$ cat src/rtl/uart_stim_pkg.sv
// Shared definitions for the UART stimulus transmitter: FSM encoding and 8N1 frame constants.
package uart_stim_pkg;

    typedef enum logic [1:0] {
        ST_IDLE  = 2'd0,
        ST_START = 2'd1,
        ST_DATA  = 2'd2,
        ST_STOP  = 2'd3
    } tx_state_t;

    localparam int   DATA_BITS = 8;
    localparam logic START_LVL = 1'b0;
    localparam logic STOP_LVL  = 1'b1;
    localparam logic IDLE_LVL  = 1'b1;

endpackage

$ cat src/rtl/uart_stim_tx_if.sv
// Byte-push and status bundle between a stimulus source (master) and the transmitter (slave).
interface uart_stim_tx_if #(
    parameter int FIFO_DEPTH = 8
);
    localparam int CW = $clog2(FIFO_DEPTH) + 1;

    logic          wr_en;
    logic [7:0]    wr_data;
    logic          full;
    logic [CW-1:0] count;
    logic          overflow;
    logic          busy;
    logic          tx;

    modport master (output wr_en, wr_data, input full, count, overflow, busy, tx);
    modport slave  (input wr_en, wr_data, output full, count, overflow, busy, tx);
endinterface

$ cat src/rtl/uart_stim_fifo.sv
// Synchronous byte FIFO with registered count/full; a push while full is dropped and latches overflow.
module uart_stim_fifo #(
    parameter int DEPTH = 8,
    parameter int CW    = $clog2(DEPTH) + 1
) (
    input  logic          clk,
    input  logic          rst,
    input  logic          push,
    input  logic [7:0]    push_data,
    input  logic          pop,
    output logic [7:0]    pop_data,
    output logic [CW-1:0] count,
    output logic          full,
    output logic          overflow
);
    localparam int            AW       = $clog2(DEPTH);
    localparam logic [CW-1:0] FULL_CNT = CW'(DEPTH);

    logic [7:0]    mem [DEPTH];
    logic [AW-1:0] wr_ptr;
    logic [AW-1:0] rd_ptr;
    logic          push_ok;
    logic [CW-1:0] cnt_next;

    // full is the registered flag, so a same-cycle pop never rescues a push
    assign push_ok  = push && !full;
    assign pop_data = mem[rd_ptr];

    always_comb begin
        cnt_next = count;
        if (push_ok && !pop) begin
            cnt_next = count + 1'b1;
        end else if (!push_ok && pop) begin
            cnt_next = count - 1'b1;
        end
    end

    always_ff @(posedge clk) begin
        if (rst) begin
            wr_ptr   <= '0;
            rd_ptr   <= '0;
            count    <= '0;
            full     <= 1'b0;
            overflow <= 1'b0;
        end else begin
            if (push_ok) wr_ptr <= wr_ptr + 1'b1;
            if (pop)     rd_ptr <= rd_ptr + 1'b1;
            count <= cnt_next;
            full  <= (cnt_next == FULL_CNT);
            if (push && full) overflow <= 1'b1;
        end
    end

    always_ff @(posedge clk) begin
        if (push_ok && !rst) mem[wr_ptr] <= push_data;
    end

endmodule

$ cat src/rtl/uart_stim_tx.sv
// 8N1 UART transmitter fed from a byte FIFO; frames are sent back-to-back while data is queued.
module uart_stim_tx
    import uart_stim_pkg::*;
#(
    parameter int CLKS_PER_BIT = 16,
    parameter int FIFO_DEPTH   = 8
) (
    input logic          HCLK,
    input logic          HRESET,
    uart_stim_tx_if.slave bus
);
    localparam int            CW        = $clog2(FIFO_DEPTH) + 1;
    localparam int            BW        = $clog2(CLKS_PER_BIT);
    localparam logic [BW-1:0] BAUD_LAST = BW'(CLKS_PER_BIT - 1);
    localparam logic [2:0]    BIT_LAST  = 3'(DATA_BITS - 1);

    tx_state_t     state;
    tx_state_t     state_next;
    logic [BW-1:0] baud_cnt;
    logic [2:0]    bit_cnt;
    logic [7:0]    shreg;
    logic          tx_q;
    logic          tx_next;
    logic          pop;
    logic          bit_end;
    logic [7:0]    fifo_data;
    logic [CW-1:0] fifo_count;
    logic          fifo_full;
    logic          fifo_ovf;
    logic          fifo_nonempty;

    uart_stim_fifo #(
        .DEPTH (FIFO_DEPTH),
        .CW    (CW)
    ) u_fifo (
        .clk       (HCLK),
        .rst       (HRESET),
        .push      (bus.wr_en),
        .push_data (bus.wr_data),
        .pop       (pop),
        .pop_data  (fifo_data),
        .count     (fifo_count),
        .full      (fifo_full),
        .overflow  (fifo_ovf)
    );

    assign bit_end       = (baud_cnt == BAUD_LAST);
    assign fifo_nonempty = (fifo_count != '0);

    always_ff @(posedge HCLK) begin
        if (HRESET) state <= ST_IDLE;
        else        state <= state_next;
    end

    always_comb begin
        state_next = state;
        case (state)
            ST_IDLE:  if (fifo_nonempty) state_next = ST_START;
            ST_START: if (bit_end) state_next = ST_DATA;
            ST_DATA:  if (bit_end && (bit_cnt == BIT_LAST)) state_next = ST_STOP;
            ST_STOP:  if (bit_end) state_next = fifo_nonempty ? ST_START : ST_IDLE;
            default:  state_next = ST_IDLE;
        endcase
    end

    // tx is registered from the state, so the line trails the FSM by one cycle uniformly
    always_comb begin
        pop     = 1'b0;
        tx_next = IDLE_LVL;
        case (state)
            ST_IDLE:  pop = fifo_nonempty;
            ST_START: tx_next = START_LVL;
            ST_DATA:  tx_next = shreg[0];
            ST_STOP: begin
                tx_next = STOP_LVL;
                pop     = bit_end && fifo_nonempty;
            end
            default:  tx_next = IDLE_LVL;
        endcase
    end

    always_ff @(posedge HCLK) begin
        if (HRESET) begin
            baud_cnt <= '0;
            bit_cnt  <= '0;
            tx_q     <= IDLE_LVL;
        end else begin
            tx_q <= tx_next;
            if (state == ST_IDLE || bit_end) baud_cnt <= '0;
            else                             baud_cnt <= baud_cnt + 1'b1;
            if (state != ST_DATA) bit_cnt <= '0;
            else if (bit_end)     bit_cnt <= bit_cnt + 1'b1;
        end
    end

    always_ff @(posedge HCLK) begin
        if (pop)                              shreg <= fifo_data;
        else if (state == ST_DATA && bit_end) shreg <= {1'b0, shreg[7:1]};
    end

    assign bus.tx       = tx_q;
    assign bus.full     = fifo_full;
    assign bus.count    = fifo_count;
    assign bus.overflow = fifo_ovf;
    assign bus.busy     = (state != ST_IDLE) || fifo_nonempty;

endmodule

$ cat src/flat_wrapper.sv
// flat-port wrapper written by rule: the top's interface ports become plain ports
module uart_stim_tx_flat import uart_stim_pkg::*;
#(
    parameter int CLKS_PER_BIT = 16,
    parameter int FIFO_DEPTH   = 8
)
  (HCLK, HRESET, bus_wr_en, bus_wr_data, bus_full, bus_count, bus_overflow, bus_busy, bus_tx);
  uart_stim_tx_if #(.FIFO_DEPTH(FIFO_DEPTH)) bus_i ();
  input logic HCLK;
  input logic HRESET;
  input wire logic [$bits(bus_i.wr_en)-1:0] bus_wr_en;
  input wire logic [$bits(bus_i.wr_data)-1:0] bus_wr_data;
  output wire logic [$bits(bus_i.full)-1:0] bus_full;
  output wire logic [$bits(bus_i.count)-1:0] bus_count;
  output wire logic [$bits(bus_i.overflow)-1:0] bus_overflow;
  output wire logic [$bits(bus_i.busy)-1:0] bus_busy;
  output wire logic [$bits(bus_i.tx)-1:0] bus_tx;
  assign bus_i.wr_en = bus_wr_en;
  assign bus_i.wr_data = bus_wr_data;
  assign bus_full = bus_i.full;
  assign bus_count = bus_i.count;
  assign bus_overflow = bus_i.overflow;
  assign bus_busy = bus_i.busy;
  assign bus_tx = bus_i.tx;
  uart_stim_tx #(.CLKS_PER_BIT(CLKS_PER_BIT), .FIFO_DEPTH(FIFO_DEPTH)) u_core (.HCLK(HCLK), .HRESET(HRESET), .bus(bus_i));
endmodule
$ cat config.mk
export PLATFORM = ihp-sg13g2
export DESIGN_NAME = uart_stim_tx_flat
export DESIGN_NICKNAME = d
export VERILOG_FILES = /design/src/rtl/uart_stim_pkg.sv /design/src/rtl/uart_stim_tx_if.sv /design/src/rtl/uart_stim_fifo.sv /design/src/rtl/uart_stim_tx.sv /design/src/flat_wrapper.sv
export SDC_FILE = /design/constraint.sdc
export NUM_CORES = 1
export LEC_CHECK = 0
export BUFFER_PORTS_ARGS = -buffer_cell sg13g2_buf_1
export CAP_MARGIN = 25
export CORE_MARGIN = 20
export CORE_UTILIZATION = 55
export CTS_CLUSTER_DIAMETER = 80
export DETAILED_ROUTE_END_ITERATION = 6
export GPL_ROUTABILITY_DRIVEN = 0
export GPL_TIMING_DRIVEN = 0
export PLACE_DENSITY_LB_ADDON = 0.1
export SYNTH_ARGS = -nofsm -noshare
export SYNTH_HDL_FRONTEND = slang
export SYNTH_SLANG_ARGS = --single-unit
$ cat constraint.sdc
create_clock -name HCLK -period 3 [get_ports HCLK]
set_input_delay 0.15 -clock HCLK [delete_from_list [all_inputs] [get_ports HCLK]]
set_output_delay 0.15 -clock HCLK [all_outputs]
set_load 0.01 [all_outputs]
==> impl_metrics.toml, run 1 <==
[run_status]
outcome = "complete, but fails checks"
violations = "fanout limit"

[worst_setup_path]
required_ns = 3.21
cp-end-kind = "register"
rrSetupSlack_ns = 1.29
endpoint = "u_core.shreg[2]"
cp_max_fo = 8
worstReg2RegEnd = "u_core.shreg[2]"
rr_worst_depth = 7
cp.arrival_ns = 1.92
start_kind = "register"
worst-setup-path-type = "reg -> reg"

[clock_tree]
cts_setup_buffers = 0
numClockSinks = 97
clk_latency_ns = 0.33
cts.path.max_buffers = 2
clk_pin_slew_ns = 0.04
htree_levels = 4
clockRootBuffer = "buf_4"
cts_tree = "built"
cts_buffers = 17

[pwr]
p_int_mw = 2.97
p_comb_frac = 0.215
netSwitchingPower_uw = 773
seq_power_share = 0.586
p_per_area_nw_per_um2 = 388
p_clk_frac = 0.199
ir_drop_uv = 3260
switching_share = 0.207
power_leakage_nw = 347

[timing]
rsz0062_at_grt = "no"
slew_headroom = 0.841
drv_fanout = 1
fin_skew_ns = 0.00205
setup-tns-final_ns = 0
final.min_clock_period_ns = 1.71
finalCritPeriodShare = 0.569
final-setup-viol-count = 0
tightestPinTransition_ns = 0.398
drv_slew = 0
hold_viol = 0
fmax_mhz = 586

[die]
io_pins = 19
die_height_um = 163
rows = 31
core_area_sq_um = 14400
tap_cells = 0
fp.dieW_um = 163
start_util = 0.579
die_area_sq_um = 26600

[synthesis]
syn_avg_cell_area_sq_um = 23.6
ys_top_cells_by_area = "dfrbpq_1 57%, mux2_1 16%, mux4_1 7.3%"
ys_top_cells_by_count = "97 x dfrbpq_1, 72 x mux2_1, 19 x buf_1, 19 x nor2_1, 16 x mux4_1"
syn_inst = 354
ys.flop_type = "dfrbpq_1"
synth_comb_area_leader = "multiplexers"
synth_compound_gate_area_share = 0.0361
yosysMostFrequentCell = "dfrbpq_1"
synth_xor_area_frac = 0.0278
synth.top_cell.area_share = 0.570
ys_ff_latch = 97
seq_area_frac_synth = 0.570
muxShareOfSynthArea = 0.235
yosysTopAreaCell = "dfrbpq_1"
synthDistinctLibCells = 32
ys_warn_count = 1
synth-simple-area-share = 0.0790
mappedNetlistArea_sq_um = 8340

[route]
drt-metal2-wl_mm = 6.51
drt_iter0_drc = 91
route.vias.total = 2788
postRouteAntennaNets = 0
routed_via_density = 5.58
routed-wl-metal4_um = 134
drc = 0
firstDrtPassIters = 4
wl_metal3_mm = 5.63
wl_per_cell_um = 24.6
wirelength_mm = 12.3
top_layer_used = "Metal4"

[global_route]
grtUsageTotal = 0.0669
grt-ovfl-total = 0
antenna_found_initial = 0
grt_pass1_vias = 3094
grt_start_max_net_pins = 17
grt_pass1_wl_mm = 19.9

[place]
dp_hpwl_mm = 8.67
dpl_cell_area_sq_um = 9160
port_buffers = 9

[final_layout]
final_area_sq_um = 9650
num-fill-cells = 682
antennaDiodeCount = 0
area_growth_pct = 15.7
nets = 498
drive_gt1_frac = 0.0820

[worst_hold_path]
hold_class = "in -> reg"
hp-start = "HRESET"

[run]
maxCapViolCount = 0
==> how the worst min path moves through the flow <==
stage	to	slack, ns	depth (start not counted)
floorplan	u_core.shreg[1]	0.27	2
global placement	u_core.u_fifo.overflow	0.27	2
detailed placement	u_core.u_fifo.overflow	0.28	2
CTS	u_core.u_fifo.overflow	0.005	3
global route	u_core.u_fifo.count[2]	0.03	3
finish	u_core.u_fifo.count[2]	0.03	3
==> routing by layer <==
metal / global-route usage / vias to the layer above
Metal5: 0 / -
Metal4: 0 / 0
Metal3: 0.112 / 25
Metal2: 0.161 / 1245
Metal1: - / 1518
==> per-stage QoR <==
| stage | util | cells | total power [mW] | setup WS, ns | hold WS (ns) |
|---|---|---|---|---|---|
| after floorplan | - | 450 | 2.83 | 1.77 | 0.267 |
| after global placement | 0.632 | 459 | 2.97 | 1.51 | 0.269 |
| after detailed placement | 0.636 | 467 | 3.01 | 1.29 | 0.278 |
| after CTS | 0.669 | 499 | 3.76 | 1.29 | 0.00524 |
| after global routing | 0.670 | 500 | 3.90 | 1.21 | 0.0340 |
| final | 0.670 | 500 | 3.74 | 1.29 | 0.0323 |
==> cells by family after synthesis <==
| kind of cell | after synthesis |
|---|---|
| AO/OA/AOI/OAI | 26 |
| XOR/XNOR | 16 |
| buffers and inverters | 50 |
| flip-flops | 97 |
| multiplexers | 90 |
| other | 1 |
| AND/OR/NAND/NOR | 74 |
==> worst max-delay path, cell delays in order (launching register included) <==
cell	delay, ns
dfrbpq_1	0.17
buf_2	0.20
buf_2	0.18
buf_1	0.35
mux4_1	0.32
mux2_1	0.15
a221oi_1	0.16
a21oi_1	0.06
==> cells in the final DEF (no fill, tap or decap) <==
| cell type | count |
|---|---|
| nand2_1 | 13 |
| nand4_1 | 3 |
| xor2_1 | 9 |
| mux4_1 | 16 |
| a21o_1 | 1 |
| buf_8 | 20 |
| a22oi_1 | 1 |
| buf_2 | 15 |
| mux2_1 | 72 |
| nand3_1 | 7 |
| nor2b_1 | 2 |
| o21ai_1 | 2 |
| or3_2 | 1 |
| nand3b_1 | 3 |
| nand2b_1 | 8 |
| or3_1 | 1 |
| and2_1 | 1 |
| tiehi | 97 |
| nor3_1 | 11 |
| nor2_1 | 19 |
| dfrbpq_1 | 97 |
| buf_1 | 36 |
| nor4_2 | 1 |
| inv_1 | 27 |
| buf_4 | 1 |
| a221oi_1 | 10 |
| or2_1 | 2 |
| mux2_2 | 2 |
| dlygate4sd3_1 | 1 |
| and4_1 | 1 |
| xnor2_1 | 7 |
| a21oi_2 | 1 |
| a21oi_1 | 11 |
| nor4_1 | 1 |
==> state kept, by name, indices dropped and copies added (netlist names), named ones only <==
name,cells
u_core.u_fifo.wr_ptr,3
u_core.u_fifo.rd_ptr,3
u_core.u_fifo.overflow,1
u_core.baud_cnt,4
u_core.bus.tx,1
u_core.u_fifo.mem,64
u_core.shreg,8
u_core.u_fifo.full,1
u_core.state,2
u_core.bit_cnt,3
u_core.u_fifo.count,4
==> what timing repair did <==
action	in CTS	in global routing
endpoints found under the hold margin	0	1
gates resized for setup	0	0
hold buffers	0	1
==> power groups by stage <==
stage                     sequential (mW)  clock (mW)  combinational (mW)
final                                2.19       0.746               0.804
after global routing                 2.21       0.814               0.878
after CTS                            2.19       0.761               0.810
after detailed placement             2.21           0               0.801
after global placement               2.21           0               0.768
after floorplan                      2.19           0               0.641
==> final cells by class <==
type | instances | area (sq um) | area share
Sequential cell | 97 | 4750 | 0.492
Inverter | 12 | 65.3 | 0.00677
Clock buffer | 17 | 392 | 0.0406
Tie cell | 97 | 704 | 0.0729
Buffer | 38 | 368 | 0.0382
Clock inverter | 15 | 81.6 | 0.00846
Timing Repair Buffer | 18 | 140 | 0.0145
Multi-Input combinational cell | 206 | 3150 | 0.326
Note: power is estimated with default switching activity, not from simulation.
==> run 2: changes to the inputs <==
Clock period 3 ns to 1.8 ns, I/O delays scaled along.
==> run 2 against run 1 <==
- the run still ends with fanout limit unresolved
- sequential cell count stayed put
- via count increased by 0.43%
- clock power up 66%
- utilization increased by 0.11 points
- clock-buffer cell count is the same
- worst setup slack worse by 1.2 ns
- maximum frequency increased by 0.27%
- routed wire length fell by 0.21%
- combinational power grew 67%
- register-to-register slack lost 1.2 ns
- highest routed layer unchanged
==> impl_metrics.toml, run 2 (synthesized netlist as in run 1, its figures left out) <==
[run_status]
outcome = "complete, but fails checks"
violations = "fanout limit"

[worst_hold_path]
worstHoldPathCells = 2
hold_class = "in -> reg"
hp-start = "bus_wr_data[5]"
whs_endpoint = "u_core.u_fifo.mem[3][5]"

[pwr]
ir_drop_uv = 5440
power_leakage_nw = 347
p_per_area_nw_per_um2 = 645

[global_route]
grt_start_max_net_pins = 17
grt_pass1_vias = 3106
grtUsageTotal = 0.0671
antenna_found_initial = 0
grt-ovfl-total = 0
grt_pass1_wl_mm = 19.9

[final_layout]
drive_gt1_frac = 0.0818
nets = 499
top_regs = "u_core.u_fifo.mem: 64 flops, u_core.shreg: 8 flops"
antennaDiodeCount = 0
final_cell_mix = "97 x dfrbpq_1, 97 x tiehi, 72 x mux2_1"
top_register = "u_core.u_fifo.mem"
largest_reg_flops = 64
area_growth_pct = 15.9

[route]
wl_metal3_mm = 5.65
postRouteAntennaNets = 0
route.vias.total = 2800
wl_per_cell_um = 24.5
firstDrtPassIters = 4
routed_via_density = 5.59
routed-wl-metal4_um = 80
drt_iter0_drc = 92
drt-metal2-wl_mm = 6.53
drc = 0
wirelength_mm = 12.3

[die]
die_height_um = 163
tap_cells = 0
fp.dieW_um = 163
start_util = 0.579
core_area_sq_um = 14400
die_area_sq_um = 26600
io_pins = 19
rows = 31

[timing]
drv_fanout = 1
final-setup-viol-count = 0
hold_viol = 0
drv_slew = 0
finalCritPeriodShare = 0.946
slew_headroom = 0.841
fmax_mhz = 587
tightestPinTransition_ns = 0.399
final.min_clock_period_ns = 1.70
timing.final.ws_setup_ns = 0.0968
fin_skew_ns = 0.00213
hold_slack_ns = 0.0476
setup-tns-final_ns = 0
rsz0062_at_grt = "no"

[place]
dp_hpwl_mm = 8.67
port_buffers = 9
pre_cts_slack_ns = 0.0919

[clock_tree]
clockRootBuffer = "buf_4"
cts_buffers = 17
numClockSinks = 97
cts_tree = "built"
htree_levels = 4
cts_hold_buffers = 2
clk_pin_slew_ns = 0.04
cts_resized = 0
cts.path.max_buffers = 2
cts_setup_buffers = 0
clk_latency_ns = 0.33

[worst_setup_path]
rr_worst_depth = 7
worst-setup-path-type = "reg -> reg"
cp.arrival_ns = 1.92
cp_max_fo = 8
worstReg2RegEnd = "u_core.shreg[2]"
required_ns = 2.01
rrSetupSlack_ns = 0.1
start_kind = "register"
cp-end-kind = "register"

[run]
maxCapViolCount = 0
==> run 2: how the worst max path moves through the flow <==
stage / start / to / slack (ns) / cells past startpoint
detailed placement: register / u_core.shreg[2] / 0.09 / 7
finish: register / u_core.shreg[2] / 0.1 / 7
floorplan: u_core.baud_cnt[0] / u_core.u_fifo.full / 0.57 / 7
global placement: register / u_core.shreg[2] / 0.31 / 6
CTS: register / u_core.shreg[2] / 0.09 / 7
global route: register / u_core.shreg[2] / 0.006 / 7
==> run 2: per-stage QoR <==
step	total power, mW	instance area (sq um)	utilization	std cells
2_1_floorplan	4.72	9040	-	450
3_3_place_gp	4.95	9100	0.632	459
3_5_place_dp	5.02	9160	0.636	467
4_1_cts	6.27	9670	0.671	501
5_1_grt	6.51	9670	0.671	501
6_report	6.24	9670	0.671	501
==> run 2: worst max-delay path: stages (launching register included) <==
cell      delay [ns]
dfrbpq_1        0.17
buf_2           0.19
buf_2           0.17
buf_1           0.35
mux4_1          0.32
mux2_1          0.15
a221oi_1        0.16
a21oi_1         0.06
==> run 2: metal layers <==
| layer | track usage | vias to the layer above | part of all wire |
|---|---|---|---|
| Metal1 | - | 1523 | - |
| Metal4 | 0 | 0 | 0.0065 |
| Metal3 | 0.112 | 17 | 0.46 |
| Metal2 | 0.162 | 1260 | 0.53 |
| Metal5 | 0 | - | 0 |
==> run 2: cell type report <==
| cell class | count | area [sq um] |
|---|---|---|
| multi-input combinational | 206 | 3150 |
| tie | 97 | 704 |
| inverter | 12 | 65.3 |
| sequential | 97 | 4750 |
| clock inverter | 15 | 81.6 |
| fill | 679 | 4730 |
| buffer | 38 | 368 |
| timing repair buffer | 19 | 156 |
| clock buffer | 17 | 392 |
==> run 2: where the power goes <==
| group | internal, mW | switching (mW) |
|---|---|---|
| Combinational | 0.741 | 0.598 |
| Sequential | 3.51 | 0.141 |
| Clock | 0.696 | 0.548 |
| Total | 4.95 | 1.29 |
==> run 3: changes to the inputs <==
Settings changed: PLACE_DENSITY set to 0.84, PLACE_DENSITY_LB_ADDON 0.1 to not set.
==> run 3 against run 2 <==
- the run still ends with fanout limit unresolved
- maximum frequency is 1.6% higher
- die area unchanged
- first-iteration DRC count is 20% higher
- sequential share of layout area is essentially flat
- clock-buffer cell count is the same
- sequential power about the same
- routed wire length up 1.1%
==> impl_metrics.toml, run 3 (synthesized netlist as in run 1, its figures left out) <==
[clock_tree]
clk_pin_slew_ns = 0.04
clockRootBuffer = "buf_4"
clk_latency_ns = 0.34
cts_buffers = 17
htree_levels = 4
numClockSinks = 97
cts_setup_buffers = 0
cts.path.max_buffers = 2
cts_tree = "built"

[worst_setup_path]
required_ns = 2.01
rrSetupSlack_ns = 0.12
rr_worst_depth = 11
r2r_start = "u_core.state[0]"
cp-end-kind = "register"
path_cells = "buf_2, buf_1, or2_1, a221oi_1, buf_8, buf_2, buf_8, buf_1, nand2_1, xor2_1, nor2_1"
cp_max_fo = 8
critical-path-slowest-cell = "a221oi_1"
start_kind = "register"
max_stage_delay_ns = 0.19
cp.arrival_ns = 1.89
worst-setup-path-type = "reg -> reg"

[timing]
hold_viol = 0
fmax_mhz = 597
drv_fanout = 1
rsz0062_at_grt = "no"
drv_slew = 0
fin_skew_ns = 0.00399
tightestPinTransition_ns = 0.292
final-setup-viol-count = 0
setup-tns-final_ns = 0
final.min_clock_period_ns = 1.68
slew_headroom = 0.884
finalCritPeriodShare = 0.931

[global_route]
grt_start_max_net_pins = 17
grt-ovfl-total = 0
grt_pass1_wl_mm = 19.7
antenna_found_initial = 0
grt_pass1_vias = 2945
grtUsageTotal = 0.0663

[route]
wirelength_mm = 12.4
drc = 0
firstDrtPassIters = 4
routed-wl-metal4_um = 108
route.vias.total = 2813
drt-metal2-wl_mm = 7.07
wl_metal3_mm = 5.20
postRouteAntennaNets = 0
routed_via_density = 5.61
drt_iter0_drc = 110
wl_per_cell_um = 24.7
top_layer_used = "Metal4"

[pwr]
p_per_area_nw_per_um2 = 645
power_leakage_nw = 357
ir_drop_uv = 6550
p_total_mw = 6.24

[die]
die_area_sq_um = 26600
start_util = 0.579
io_pins = 19
tap_cells = 0
core_area_sq_um = 14400
rows = 31
fp.dieW_um = 163
die_height_um = 163

[worst_hold_path]
hp-start = "bus_wr_data[5]"
worstHoldPathCells = 2
whs_endpoint = "u_core.u_fifo.mem[5][5]"
hold_class = "in -> reg"

[place]
dpl_cell_area_sq_um = 9160
port_buffers = 9
dp_hpwl_mm = 8.70

[final_layout]
final_area_sq_um = 9670
top_regs = "u_core.u_fifo.mem: 64 flops, u_core.shreg: 8 flops"
final_cell_mix = "97 x dfrbpq_1, 97 x tiehi, 72 x mux2_1"
nets = 499
drive_gt1_frac = 0.0858
largest_reg_flops = 64
area_growth_pct = 15.9
top_register = "u_core.u_fifo.mem"
antennaDiodeCount = 0

[run_status]
outcome = "complete, but fails checks"
violations = "fanout limit"

[run]
maxCapViolCount = 0
run 3: cell types whose count changed in the layout (fill, tap and decap cells not counted):
cell / change
buf_1: -2
buf_2: +2
run 3: how the worst max path moves through the flow:
stage	from	end	slack, ns	depth (start not counted)
floorplan	u_core.baud_cnt[0]	u_core.u_fifo.full	0.57	7
global placement	register	u_core.shreg[6]	0.32	6
detailed placement	register	u_core.shreg[6]	0.06	7
CTS	register	u_core.shreg[6]	0.03	7
global route	u_core.state[0]	register	0.01	11
finish	u_core.state[0]	register	0.12	11
run 3: layer usage:
layer | up-vias | track usage
Metal1 | 1524 | -
Metal2 | 1268 | 0.176
Metal3 | 21 | 0.0982
Metal4 | 0 | 0
Metal5 | - | 0
run 3: layout make-up:
| type | instances | area, sq um |
|---|---|---|
| buffer | 38 | 368 |
| tie | 97 | 704 |
| clock buffer | 17 | 392 |
| fill | 630 | 4730 |
| inverter | 12 | 65.3 |
| sequential | 97 | 4750 |
| multi-input combinational | 206 | 3150 |
| timing repair buffer | 19 | 160 |
| clock inverter | 15 | 81.6 |
run 3: metrics by stage:
stage | utilization | setup WS (ns) | cells | hold slack, ns
3_5_place_dp | 0.636 | 0.0637 | 467 | 0.272
3_3_place_gp | 0.632 | 0.320 | 459 | 0.271
6_report | 0.672 | 0.124 | 501 | 0.0375
4_1_cts | 0.671 | 0.0346 | 501 | 0.0296
5_1_grt | 0.672 | 0.0141 | 501 | 0.0241
2_1_floorplan | - | 0.572 | 450 | 0.208
run 3: repair_timing:
action	4_1_cts	5_1_grt
endpoints found under the hold margin	3	0
setup endpoints to repair	0	3
hold buffers	2	0
resized for setup	0	2
run 3: power by group:
| group | total [mW] | internal [mW] | switching, mW |
|---|---|---|---|
| logic | 1.34 | 0.744 | 0.597 |
| clock network | 1.24 | 0.696 | 0.540 |
| registers | 3.66 | 3.51 | 0.148 |
| total | 6.24 | 4.95 | 1.29 |
run 3: critical path: cells and delay by family (launching register included):
| family | cells | cell delay (ns) |
|---|---|---|
| AO/OA/AOI/OAI | 1 | 0.19 |
| XOR/XNOR | 1 | 0.12 |
| buffers and inverters | 6 | 0.73 |
| flip-flops | 1 | 0.18 |
| AND/OR/NAND/NOR | 3 | 0.33 |
